==> src/rtl/fir_fold_ctrl_if.sv <==
// Control/address bundle between the folded-FIR sequencer and its stream source / datapath.
interface fir_fold_ctrl_if #(
    parameter int unsigned ADDR_W = 4
);
    logic              ValidIn;
    logic              ReadyIn;
    logic              Clear;
    logic              buf_we;
    logic [ADDR_W-1:0] buf_waddr;
    logic [ADDR_W-1:0] buf_raddr;
    logic [ADDR_W-1:0] coef_addr;
    logic              tap_zero;
    logic              mac_en;
    logic              mac_clr;
    logic              out_latch;
    logic              ValidOut;

    modport master (
        input  ValidIn, Clear,
        output ReadyIn, buf_we, buf_waddr, buf_raddr, coef_addr,
               tap_zero, mac_en, mac_clr, out_latch, ValidOut
    );

    modport slave (
        output ValidIn, Clear,
        input  ReadyIn, buf_we, buf_waddr, buf_raddr, coef_addr,
               tap_zero, mac_en, mac_clr, out_latch, ValidOut
    );
endinterface

==> src/rtl/fir_fold_ctrl.sv <==
// Sequencer for a folded FIR: accepts one sample, issues TAPS MAC cycles over the
// circular sample buffer, waits out the MAC pipeline and strobes the result.
module fir_fold_ctrl #(
    parameter int unsigned TAPS    = 16,
    parameter int unsigned MAC_LAT = 2,
    parameter int unsigned ADDR_W  = $clog2(TAPS)
) (
    input  logic             clk,
    input  logic             i_rst_n,
    fir_fold_ctrl_if.master  bus
);
    localparam int unsigned FILL_W  = $clog2(TAPS + 1);
    localparam int unsigned DRAIN_W = (MAC_LAT > 1) ? $clog2(MAC_LAT) : 1;
    localparam int unsigned DIFF_W  = ADDR_W + 1;

    localparam logic [ADDR_W-1:0]  LAST_TAP   = ADDR_W'(TAPS - 1);
    localparam logic [DRAIN_W-1:0] LAST_DRAIN = DRAIN_W'((MAC_LAT > 0) ? MAC_LAT - 1 : 0);
    localparam logic [FILL_W-1:0]  FILL_MAX   = FILL_W'(TAPS);

    typedef enum logic [1:0] {
        S_IDLE,
        S_RUN,
        S_DRAIN,
        S_DONE
    } state_t;

    state_t              r_state,     w_state_nxt;
    logic [ADDR_W-1:0]   r_wptr,      w_wptr_nxt;
    logic [ADDR_W-1:0]   r_base,      w_base_nxt;
    logic [ADDR_W-1:0]   r_tap_cnt,   w_tap_cnt_nxt;
    logic [DRAIN_W-1:0]  r_drain_cnt, w_drain_cnt_nxt;
    logic [FILL_W-1:0]   r_filled,    w_filled_nxt;
    logic                r_ready_en;

    logic                w_ready;
    logic                w_accept;
    logic [DIFF_W-1:0]   w_wrap_diff;
    logic [ADDR_W-1:0]   w_raddr;
    logic                w_mac_en;
    logic                w_mac_clr;
    logic                w_tap_zero;
    logic                w_done;

    // ReadyIn stays low through reset and rises on the first edge after release.
    assign w_ready  = r_ready_en & (r_state == S_IDLE) & ~bus.Clear;
    assign w_accept = w_ready & bus.ValidIn;

    // Newest sample sits at base; tap k reads (base - k) mod TAPS without relying on power-of-2 wrap.
    assign w_wrap_diff = {1'b0, r_base} + DIFF_W'(TAPS) - {1'b0, r_tap_cnt};
    assign w_raddr     = (r_base >= r_tap_cnt) ? (r_base - r_tap_cnt) : ADDR_W'(w_wrap_diff);

    always_ff @(posedge clk or negedge i_rst_n) begin
        if (!i_rst_n) begin
            r_state     <= S_IDLE;
            r_wptr      <= '0;
            r_base      <= '0;
            r_tap_cnt   <= '0;
            r_drain_cnt <= '0;
            r_filled    <= '0;
            r_ready_en  <= 1'b0;
        end else begin
            r_state     <= w_state_nxt;
            r_wptr      <= w_wptr_nxt;
            r_base      <= w_base_nxt;
            r_tap_cnt   <= w_tap_cnt_nxt;
            r_drain_cnt <= w_drain_cnt_nxt;
            r_filled    <= w_filled_nxt;
            r_ready_en  <= 1'b1;
        end
    end

    always_comb begin
        w_state_nxt     = r_state;
        w_wptr_nxt      = r_wptr;
        w_base_nxt      = r_base;
        w_tap_cnt_nxt   = r_tap_cnt;
        w_drain_cnt_nxt = r_drain_cnt;
        w_filled_nxt    = r_filled;
        w_mac_en        = 1'b0;
        w_mac_clr       = 1'b0;
        w_tap_zero      = 1'b0;
        w_done          = 1'b0;

        case (r_state)
            S_IDLE: begin
                if (w_accept) begin
                    w_base_nxt    = r_wptr;
                    w_wptr_nxt    = (r_wptr == LAST_TAP) ? '0 : r_wptr + ADDR_W'(1);
                    w_filled_nxt  = (r_filled == FILL_MAX) ? r_filled : r_filled + FILL_W'(1);
                    w_tap_cnt_nxt = '0;
                    w_state_nxt   = S_RUN;
                end else if (bus.Clear) begin
                    w_wptr_nxt   = '0;
                    w_filled_nxt = '0;
                end
            end
            S_RUN: begin
                w_mac_en   = 1'b1;
                w_mac_clr  = (r_tap_cnt == '0);
                w_tap_zero = (FILL_W'(r_tap_cnt) >= r_filled);
                if (r_tap_cnt == LAST_TAP) begin
                    w_drain_cnt_nxt = '0;
                    w_state_nxt     = (MAC_LAT == 0) ? S_DONE : S_DRAIN;
                end else begin
                    w_tap_cnt_nxt = r_tap_cnt + ADDR_W'(1);
                end
            end
            S_DRAIN: begin
                if (r_drain_cnt == LAST_DRAIN) begin
                    w_state_nxt = S_DONE;
                end else begin
                    w_drain_cnt_nxt = r_drain_cnt + DRAIN_W'(1);
                end
            end
            S_DONE: begin
                w_done      = 1'b1;
                w_state_nxt = S_IDLE;
            end
            default: begin
                w_state_nxt = S_IDLE;
            end
        endcase
    end

    assign bus.ReadyIn   = w_ready;
    assign bus.buf_we    = w_accept;
    assign bus.buf_waddr = r_wptr;
    assign bus.buf_raddr = w_mac_en ? w_raddr : '0;
    assign bus.coef_addr = w_mac_en ? r_tap_cnt : '0;
    assign bus.tap_zero  = w_tap_zero;
    assign bus.mac_en    = w_mac_en;
    assign bus.mac_clr   = w_mac_clr;
    assign bus.out_latch = w_done;
    assign bus.ValidOut  = w_done;
endmodule

==> src/flat_wrapper.sv <==
// flat-port wrapper written by rule: the top's interface ports become plain ports
module fir_fold_ctrl_flat 
#(
    parameter int unsigned TAPS    = 16,
    parameter int unsigned MAC_LAT = 2,
    parameter int unsigned ADDR_W  = $clog2(TAPS)
)
  (clk, i_rst_n, bus_ValidIn, bus_Clear, bus_ReadyIn, bus_buf_we, bus_buf_waddr, bus_buf_raddr, bus_coef_addr, bus_tap_zero, bus_mac_en, bus_mac_clr, bus_out_latch, bus_ValidOut);
  fir_fold_ctrl_if #(.ADDR_W(ADDR_W)) bus_i ();
  input  logic clk;
  input  logic i_rst_n;
  input wire logic [$bits(bus_i.ValidIn)-1:0] bus_ValidIn;
  input wire logic [$bits(bus_i.Clear)-1:0] bus_Clear;
  output wire logic [$bits(bus_i.ReadyIn)-1:0] bus_ReadyIn;
  output wire logic [$bits(bus_i.buf_we)-1:0] bus_buf_we;
  output wire logic [$bits(bus_i.buf_waddr)-1:0] bus_buf_waddr;
  output wire logic [$bits(bus_i.buf_raddr)-1:0] bus_buf_raddr;
  output wire logic [$bits(bus_i.coef_addr)-1:0] bus_coef_addr;
  output wire logic [$bits(bus_i.tap_zero)-1:0] bus_tap_zero;
  output wire logic [$bits(bus_i.mac_en)-1:0] bus_mac_en;
  output wire logic [$bits(bus_i.mac_clr)-1:0] bus_mac_clr;
  output wire logic [$bits(bus_i.out_latch)-1:0] bus_out_latch;
  output wire logic [$bits(bus_i.ValidOut)-1:0] bus_ValidOut;
  assign bus_i.ValidIn = bus_ValidIn;
  assign bus_i.Clear = bus_Clear;
  assign bus_ReadyIn = bus_i.ReadyIn;
  assign bus_buf_we = bus_i.buf_we;
  assign bus_buf_waddr = bus_i.buf_waddr;
  assign bus_buf_raddr = bus_i.buf_raddr;
  assign bus_coef_addr = bus_i.coef_addr;
  assign bus_tap_zero = bus_i.tap_zero;
  assign bus_mac_en = bus_i.mac_en;
  assign bus_mac_clr = bus_i.mac_clr;
  assign bus_out_latch = bus_i.out_latch;
  assign bus_ValidOut = bus_i.ValidOut;
  fir_fold_ctrl #(.TAPS(TAPS), .MAC_LAT(MAC_LAT), .ADDR_W(ADDR_W)) u_core (.clk(clk), .i_rst_n(i_rst_n), .bus(bus_i));
endmodule
==> config.mk <==
export PLATFORM = ihp-sg13g2
export DESIGN_NAME = fir_fold_ctrl_flat
export DESIGN_NICKNAME = d
export VERILOG_FILES = /design/src/rtl/fir_fold_ctrl_if.sv /design/src/rtl/fir_fold_ctrl.sv /design/src/flat_wrapper.sv
export SDC_FILE = /design/constraint.sdc
export NUM_CORES = 1
export LEC_CHECK = 0
export ABC_AREA = 1
export BUFFER_PORTS_ARGS = -buffer_cell sg13g2_buf_4
export CORE_AREA = 18 18 81 84
export DETAILED_ROUTE_END_ITERATION = 16
export DIE_AREA = 0 0 99 102
export PLACE_DENSITY_LB_ADDON = 0.2
export SYNTH_ARGS = -nofsm -noshare
export SYNTH_HDL_FRONTEND = slang
export SYNTH_SLANG_ARGS = --single-unit
==> constraint.sdc <==
create_clock -name clk -period 2.47 [get_ports clk]
set_input_delay 0.3705 -clock clk [delete_from_list [all_inputs] [get_ports clk]]
set_output_delay 0.3705 -clock clk [all_outputs]
set_load 0.02 [all_outputs]
==> reports/metrics.cfg, run 1 <==
[clock_tree]
clock_latency_ps=190
tritoncts=done
h-tree-depth=2
cts_root_buf=buf_2
clk_path_buf_depth=2
postCtsSetupBuffers=0
hold_buffers=0
path_clk_slew_ps=60
clock_sinks=21
numCtsBuffers=5
cts_resized=0

[worst_hold_path]
hp-start=u_core.r_filled[4]$_DFFE_PN0P_
whs_path_depth=2
min_path_type=register to register
hold_end=u_core.r_filled[4]$_DFFE_PN0P_

[worst_setup_path]
r2r_end=u_core.r_filled[4]$_DFFE_PN0P_
worstSetupEndpointType=output pin
start_kind=register
critPathKind=register to output pin
worstPathArrival_ps=1120
timing.rr.start=u_core.r_state[0]$_DFFE_PN0P_
r2r_cells=8
reg2reg_slack_ps=1340
critPathRequiredTime_ps=2100
worstPathMaxFanout=7

[sta]
max_clock_freq_mhz=671
finalHoldViolations=0
fin_crit_sh_pct=60.3
drv_fanout=0
fin_crit_ps=1490
worst_slew_pin_slew_ps=233
whs_ps=308
maxSlewHeadroom_pct=90.7
rsz0062_at_grt=false
setup-tns-final_ps=0
slew_viol_final=0
skew_ps=2.16
setup_violations=0

[status]
outcome=finished clean

[synth]
synthSimpleGateAreaFrac_pct=28.5
syn_nets=171
yosysTopAreaCell=dfrbpq_1
ys_seq_elements=21
synth_xor_area_share_pct=3.94
synth.area.mux_share_pct=0
seq_area_frac_synth_pct=46.6
synth_area_leaders=dfrbpq_1 (47%), nand2_1 (14%), inv_1 (6.7%), a21oi_1 (6.2%), nor2_1 (4.9%)
synth_top_area_share_pct=46.6
synthCells=167
ys_warn_count=1
avgSynthCellArea_um2=13.2
synthesis.area_mm2=0.00221
synth_comb_area_leader=simple AND/OR/NAND/NOR gates
synth_cell_types=22
synth-compound-area-share_pct=12.9

[route]
dr_wl_metal3_um=1840
drc=0
ant_nets=0
dr.pass1.iters=4
metal2_length_um=2040
via_per_inst=5.60
wl_per_cell_um=19.6
wl_metal4_um=23
finalWirelength_um=3900
vias=1114
drt_iter0_drc=61

[global_route]
grt_max_degree=9
first_global_vias=1108
grt_antenna_before_repair=0
grt_remaining_overflow=0
grt_pass1_wl_um=6530
track_usage_pct=5.84

[pwr]
p_int_uw=873
finalPower_uw=1320
p_switching_uw=450
combPwrFrac_pct=39.9
power_leakage_uw=0.102
peakVddDrop_v=0.00550
pwr-share-seq_pct=51.1
netSwitchingFraction_pct=34.0
p_per_area_mw_per_mm2=509
clkPwrFrac_pct=9.0

[layout]
diodes=0
drive_gt1_share_pct=15.6
mostFrequentLayoutCell=nand2_1
area_growth_pct=17.8
multi_input_area_mm2=0.00100
most-common-layout-cells=nand2_1 (43), inv_1 (30), buf_4 (22)
seq_area_mm2=0.00103
nFillCells=211
final_cells=199
fin_nets=202

[floorplanning]
coreArea_mm2=0.00401
die_y_um=102
die_x_um=99
pin_count=23
die_area_mm2=0.0101
nWellTaps=0
num_rows=17
initial_core_util_pct=55.1

[flow_run]
max_cap_violations=0

[placement]
dp_hpwl_um=3150
portBuffers=22
gp_congestion=0.495
dp_cells=191

[layout make-up]
| class | count | area share (%) |
|---|---|---|
| repair buffers | 27 | 13.7 |
| clock inverters | 3 | 0.628 |
| multi-input cells | 115 | 38.5 |
| inverters | 27 | 5.65 |
| flip-flops and latches | 21 | 39.5 |
| clock buffers | 5 | 1.74 |
| tie cells | 1 | 0.279 |
[registers in the layout, indices dropped and copies added, names as in the netlist]
| signal | flops |
|---|---|
| u_core.r_state | 2 |
| u_core.r_drain_cnt | 1 |
| u_core.bus.buf_waddr | 4 |
| u_core.r_base | 4 |
| u_core.r_ready_en | 1 |
| u_core.r_tap_cnt | 4 |
| u_core.r_filled | 5 |
[cell usage after synthesis]
cell / n
a21o_1: 1
a21oi_1: 15
a21oi_2: 1
a22oi_1: 2
buf_1: 2
buf_2: 1
dfrbpq_1: 21
inv_1: 27
nand2_1: 43
nand2_2: 1
nand2b_1: 4
nand3_1: 5
nor2_1: 15
nor2_2: 1
nor2b_1: 4
nor3_1: 4
nor4_1: 1
nor4_2: 1
o21ai_1: 11
tiehi: 1
xnor2_1: 5
xor2_1: 1
[per-stage QoR]
| step | cell area, µm² | setup WS [ps] | utilization [%] |
|---|---|---|---|
| after floorplan | 2210 | 1230 | - |
| after global placement | 2540 | 1220 | 63.3 |
| after detailed placement | 2540 | 1210 | 63.3 |
| after CTS | 2600 | 969 | 64.9 |
| after global routing | 2600 | 823 | 64.9 |
| final | 2600 | 981 | 64.9 |
[worst max path at each step]
| stage | slack [ps] | start | endpoint | cells after the start |
|---|---|---|---|---|
| final | 980 | u_core.r_state[1]$_DFFE_PN0P_ | bus_mac_clr | 5 |
| after global routing | 820 | u_core.r_state[1]$_DFFE_PN0P_ | bus_mac_clr | 5 |
| after CTS | 970 | u_core.r_base[1]$_DFFE_PN0P_ | bus_buf_raddr[3] | 9 |
| after detailed placement | 1210 | u_core.r_base[1]$_DFFE_PN0P_ | bus_buf_raddr[3] | 9 |
| after global placement | 1220 | u_core.r_state[1]$_DFFE_PN0P_ | bus_mac_clr | 5 |
| after floorplan | 1230 | u_core.r_state[1]$_DFFE_PN0P_ | bus_tap_zero | 6 |
[critical path, cell delays in order, from the launching register on]
cell and delay (ps):
dfrbpq_1 210, inv_1 60, nand2_1 160, buf_1 170, nor4_1 170, buf_4 150
[routing by layer]
layer	share of wire (%)	up-vias	track usage [%]
Metal1	-	599	-
Metal2	52	503	13.9
Metal5	0	-	0
Metal4	0.59	0	0
Metal3	47	12	9.85
[power by group through the flow]
stage	Sequential [µW]	Combinational [µW]	Clock, µW
6_report	676	528	119
5_1_grt	687	591	134
4_1_cts	675	532	121
3_5_place_dp	685	528	0
3_3_place_gp	680	511	0
2_1_floorplan	673	334	0
[cell families (layout without fill, tap and decap cells)]
| kind of cell | after synthesis | after routing |
|---|---|---|
| other cells | 1 | 1 |
| compound gates | 30 | 30 |
| xor+xnor | 6 | 6 |
| flops | 21 | 21 |
| simple gates | 79 | 79 |
| buf+inv | 30 | 62 |
Note: power is estimated with default switching activity, not from simulation.
==> inputs of run 2 (changes only) <==
--- a/config.mk
+++ b/config.mk
@@ -7,9 +7,8 @@
 export LEC_CHECK = 0
 export ABC_AREA = 1
 export BUFFER_PORTS_ARGS = -buffer_cell sg13g2_buf_4
-export CORE_AREA = 18 18 81 84
+export CORE_UTILIZATION = 50
 export DETAILED_ROUTE_END_ITERATION = 16
-export DIE_AREA = 0 0 99 102
 export PLACE_DENSITY_LB_ADDON = 0.2
 export SYNTH_ARGS = -nofsm -noshare
 export SYNTH_HDL_FRONTEND = slang
==> constraint.sdc (replaced) <==
create_clock -name clk -period 1.3 [get_ports clk]
set_input_delay 0.195 -clock clk [delete_from_list [all_inputs] [get_ports clk]]
set_output_delay 0.195 -clock clk [all_outputs]
set_load 0.02 [all_outputs]
==> reports/metrics.cfg, run 2 (synthesis results as in run 1) <==
[placement]
portBuffers=22
place_area_mm2=0.00256
gp_congestion=0.497
dp_hpwl_um=3100
dp_cells=194

[floorplanning]
coreArea_mm2=0.00423
nWellTaps=0
initial_core_util_pct=52.3
num_rows=17
die_area_mm2=0.0103
die_y_um=101
pin_count=23
die_x_um=101

[route]
drt_iter0_drc=79
ant_nets=0
wl_per_cell_um=19.5
via_per_inst=5.57
finalWirelength_um=4000
drc=0
dr.pass1.iters=4
vias=1141

[clock_tree]
cts_root_buf=buf_2
clock_latency_ps=200
hold_buffers=0
h-tree-depth=2
path_clk_slew_ps=70
clock_sinks=21
clk_path_buf_depth=2
numCtsBuffers=5
tritoncts=done

[worst_setup_path]
reg2reg_slack_ps=160
worstPathMaxFanout=6
critPathKind=register to output pin
worstPathArrival_ps=1030
r2r_end=u_core.r_filled[1]$_DFFE_PN0P_
crit_top_cell=nor2b_1
cp_slowest_cell=dfrbpq_2
timing.rr.start=u_core.r_state[0]$_DFFE_PN0P_
critPathRequiredTime_ps=1110
r2r_cells=7
crit_chain=xnor2_1, nor2b_1, nor2b_1, nand2_1, nand2_1, nor2b_1, buf_4
start_kind=register
slowest_delay_ps=240
worstSetupEndpointType=output pin

[global_route]
track_usage_pct=5.76
first_global_vias=1145
grt_remaining_overflow=0
grt_antenna_before_repair=0
grt_max_degree=9
grt_pass1_wl_um=6650

[layout]
drive_gt1_share_pct=21.0
max_flop_register=u_core.r_filled
largest_reg_flops=5
area_growth_pct=21.4
mostFrequentLayoutCell=nand2_1
post-route-util_pct=63.4
most-common-layout-cells=nand2_1 (42), inv_1 (29), buf_4 (22)
fin_nets=208
diodes=0
final_cells=205
final_area_mm2=0.00268

[sta]
fin_crit_sh_pct=94.0
slew_viol_final=0
drv_fanout=0
maxSlewHeadroom_pct=90.7
finalHoldViolations=0
fin_crit_ps=1220
setup_violations=0
setup-tns-final_ps=0
skew_ps=7.48
worst_slew_pin_slew_ps=232
max_clock_freq_mhz=818

[pwr]
p_switching_uw=869
clkPwrFrac_pct=8.7
peakVddDrop_v=0.0130
power_leakage_uw=0.110
combPwrFrac_pct=40.9
p_per_area_mw_per_mm2=961
netSwitchingFraction_pct=33.7
p_int_uw=1710
finalPower_uw=2580
pwr-share-seq_pct=50.4

[worst_hold_path]
min_path_type=input port to async pin

[status]
outcome=finished clean

[flow_run]
max_cap_violations=0

-- run 2: repair_timing --
item,CTS,global route
setup buffers,1,2
resized for setup,0,12
pin swaps,1,2
endpoints found under the setup margin,1,5
-- run 2: worst max-delay path by stage --
stage | startpoint | to | slack (ps) | cells past startpoint
2_1_floorplan | u_core.r_state[0]$_DFFE_PN0P_ | u_core.bus.buf_waddr[1]$_DFFE_PN0P_ | 200 | 7
3_3_place_gp | u_core.r_state[0]$_DFFE_PN0P_ | u_core.r_base[3]$_DFFE_PN0P_ | 240 | 7
3_5_place_dp | u_core.r_state[0]$_DFFE_PN0P_ | u_core.r_base[2]$_DFFE_PN0P_ | 190 | 7
4_1_cts | u_core.r_tap_cnt[2]$_DFFE_PN0P_ | bus_buf_raddr[3] | 0.5 | 7
5_1_grt | u_core.r_tap_cnt[2]$_DFFE_PN0P_ | bus_buf_raddr[3] | -40 | 7
6_report | u_core.r_tap_cnt[2]$_DFFE_PN0P_ | bus_buf_raddr[3] | 80 | 7
-- run 2: power by group through the flow --
stage	Sequential (µW)	Combinational (µW)	Clock [µW]
floorplan	1280	635	0
global placement	1290	973	0
detailed placement	1300	997	0
CTS	1280	1010	235
global route	1320	1180	255
finish	1300	1050	225
-- run 2: final cells by class --
cell class / count / area [µm²]
repair buffers: 33 / 403
flip-flops and latches: 21 / 1040
multi-input cells: 115 / 1020
inverters: 27 / 149
clock inverters: 3 / 16.3
clock buffers: 5 / 45.4
tie cells: 1 / 7.26
fillers: 233 / 1550
-- run 2: through the flow --
stage	hold slack, ps	setup WS [ps]
after floorplan	275	196
after global placement	292	240
after detailed placement	294	191
after CTS	195	0.463
after global routing	187	-36.8
final	203	78.2
-- run 2: worst max-delay path, delay by kind of cell, from the launching register on --
kind	cells	cell delay (ps)
buf+inv	1	110
flops	1	240
xor+xnor	1	130
simple gates	5	350
-- run 2: metal layers --
layer   part of all wire [%]  GRT usage (%)  vias to the layer above  routed length (µm)
Metal1                     -              -                      612                   -
Metal2                    53           15.3                      512                2130
Metal3                    45           8.67                       17                1810
Metal5                     0              0                        -                   0
Metal4                   1.5              0                        0                  62
==> inputs of run 3 (changes only) <==
--- a/config.mk
+++ b/config.mk
@@ -7,7 +7,8 @@
 export LEC_CHECK = 0
 export ABC_AREA = 1
 export BUFFER_PORTS_ARGS = -buffer_cell sg13g2_buf_4
-export CORE_UTILIZATION = 50
+export CORE_UTILIZATION = 52
+export CTS_BUF_LIST = sg13g2_buf_4 sg13g2_buf_8
 export DETAILED_ROUTE_END_ITERATION = 16
 export PLACE_DENSITY_LB_ADDON = 0.2
 export SYNTH_ARGS = -nofsm -noshare
==> reports/metrics.cfg, run 3 (synthesis results as in run 1) <==
[route]
wl_per_cell_um=20.3
dr.pass1.iters=4
drt_iter0_drc=83
finalWirelength_um=4150
drc=0
wl_metal4_um=87
highest_layer=Metal4
vias=1167
dr_wl_metal3_um=1770
metal2_length_um=2290
ant_nets=0
via_per_inst=5.69

[layout]
fin_nets=208
diodes=0
drive_gt1_share_pct=19.0
seq_area_mm2=0.00103
max_flop_register=u_core.r_filled
largest_reg_flops=5
mostFrequentLayoutCell=nand2_1
most-common-layout-cells=nand2_1 (43), inv_1 (30), buf_4 (27)
final_cells=205
final_area_mm2=0.00270
nFillCells=210
multi_input_area_mm2=0.00103
area_growth_pct=22.4

[sta]
worst_slew_pin_slew_ps=236
slew_viol_final=0
skew_ps=2.46
finalHoldViolations=0
setup_violations=0
rsz0062_at_grt=true
max_clock_freq_mhz=817
setup-tns-final_ps=0
fin_crit_ps=1220
fin_crit_sh_pct=94.2
setup_slack_ps=75.7
maxSlewHeadroom_pct=90.6
drv_fanout=0

[worst_setup_path]
timing.rr.start=u_core.r_state[0]$_DFFE_PN0P_
worstSetupStartpoint=u_core.r_base[2]$_DFFE_PN0P_
worstPathArrival_ps=1030
r2r_cells=8
start_kind=register
worstPathMaxFanout=3
critPathKind=register to output pin
worstSetupEndpointType=output pin
critPathRequiredTime_ps=1110

[floorplanning]
die_area_mm2=0.0100
pin_count=23
num_rows=16
coreArea_mm2=0.00392
die_x_um=100
nWellTaps=0
initial_core_util_pct=56.3
die_y_um=100

[global_route]
grt_antenna_before_repair=0
grt_remaining_overflow=0
track_usage_pct=6.26
grt_max_degree=9
first_global_vias=1176
grt_pass1_wl_um=6790

[clock_tree]
clk_path_buf_depth=2
h-tree-depth=2
cts_root_buf=buf_4
clock_sinks=21
numCtsBuffers=5
path_clk_slew_ps=40
clock_latency_ps=190
hold_buffers=0
tritoncts=done

[pwr]
peakVddDrop_v=0.00661
finalPower_uw=2650
power_leakage_uw=0.0890
p_per_area_mw_per_mm2=982

[placement]
dp_slack_ps=220
portBuffers=22
gp_congestion=0.455
dp_hpwl_um=3300
dp_cells=193
place_area_mm2=0.00256

[status]
outcome=finished clean

[flow_run]
max_cap_violations=0

[worst_hold_path]
min_path_type=input port to async pin

## run 3: changes by cell type in the layout (fill, tap and decap cells not counted), moves of 2 or more
| cell | previous run | this run |
|---|---|---|
| buf_2 | 7 | 1 |
| buf_4 | 22 | 27 |
| dfrbpq_1 | 16 | 18 |
| dfrbpq_2 | 5 | 3 |
## run 3: critical path: stages (launching register included)
cell,delay (ps)
dfrbpq_1,220
xnor2_1,150
nor2b_2,150
nor2b_1,40
nand2_1,40
nand2_1,50
nor2b_1,70
buf_4,120
## run 3: per-layer routing
metal / vias up / track usage [%]
Metal1: 614 / -
Metal2: 523 / 16.4
Metal3: 30 / 9.50
Metal4: 0 / 0
Metal5: - / 0
## run 3: final cells by class
cell class | count | share of cell area (%)
tie cells | 1 | 0.268
inverters | 27 | 5.44
clock inverters | 3 | 0.604
multi-input cells | 115 | 37.9
repair buffers | 33 | 14.8
flip-flops and latches | 21 | 38.3
clock buffers | 5 | 2.68
## run 3: worst paths after layout
check | end | slack (ps)
setup / recovery | bus_buf_raddr[3] | 80
hold / removal | u_core.r_base[2]$_DFFE_PN0P_ | 190
setup reg to reg | u_core.r_state[0]$_DFFE_PN0P_ | 190
hold reg to reg | u_core.r_filled[4]$_DFFE_PN0P_ | 300
max in group asynchronous | u_core.r_filled[4]$_DFFE_PN0P_ | 810
min in group clk | u_core.r_base[3]$_DFFE_PN0P_ | 230
## run 3: repair_timing
item                                   CTS  global route
setup endpoints to repair                0             4
endpoints found under the hold margin    0             0
resized for setup                        0             7
setup buffers                            0             4
## run 3: power by group
part	internal [µW]	switching [µW]	total, µW
clock	149	151	299
sequential	1170	135	1300
combinational	455	600	1050
total	1770	885	2650
## run 3: metrics by stage
step           hold slack, ps  util, %
2_1_floorplan             275        -
3_3_place_gp              289     65.2
3_5_place_dp              296     65.2
4_1_cts                   190     67.5
5_1_grt                   178     69.0
6_report                  192     69.0
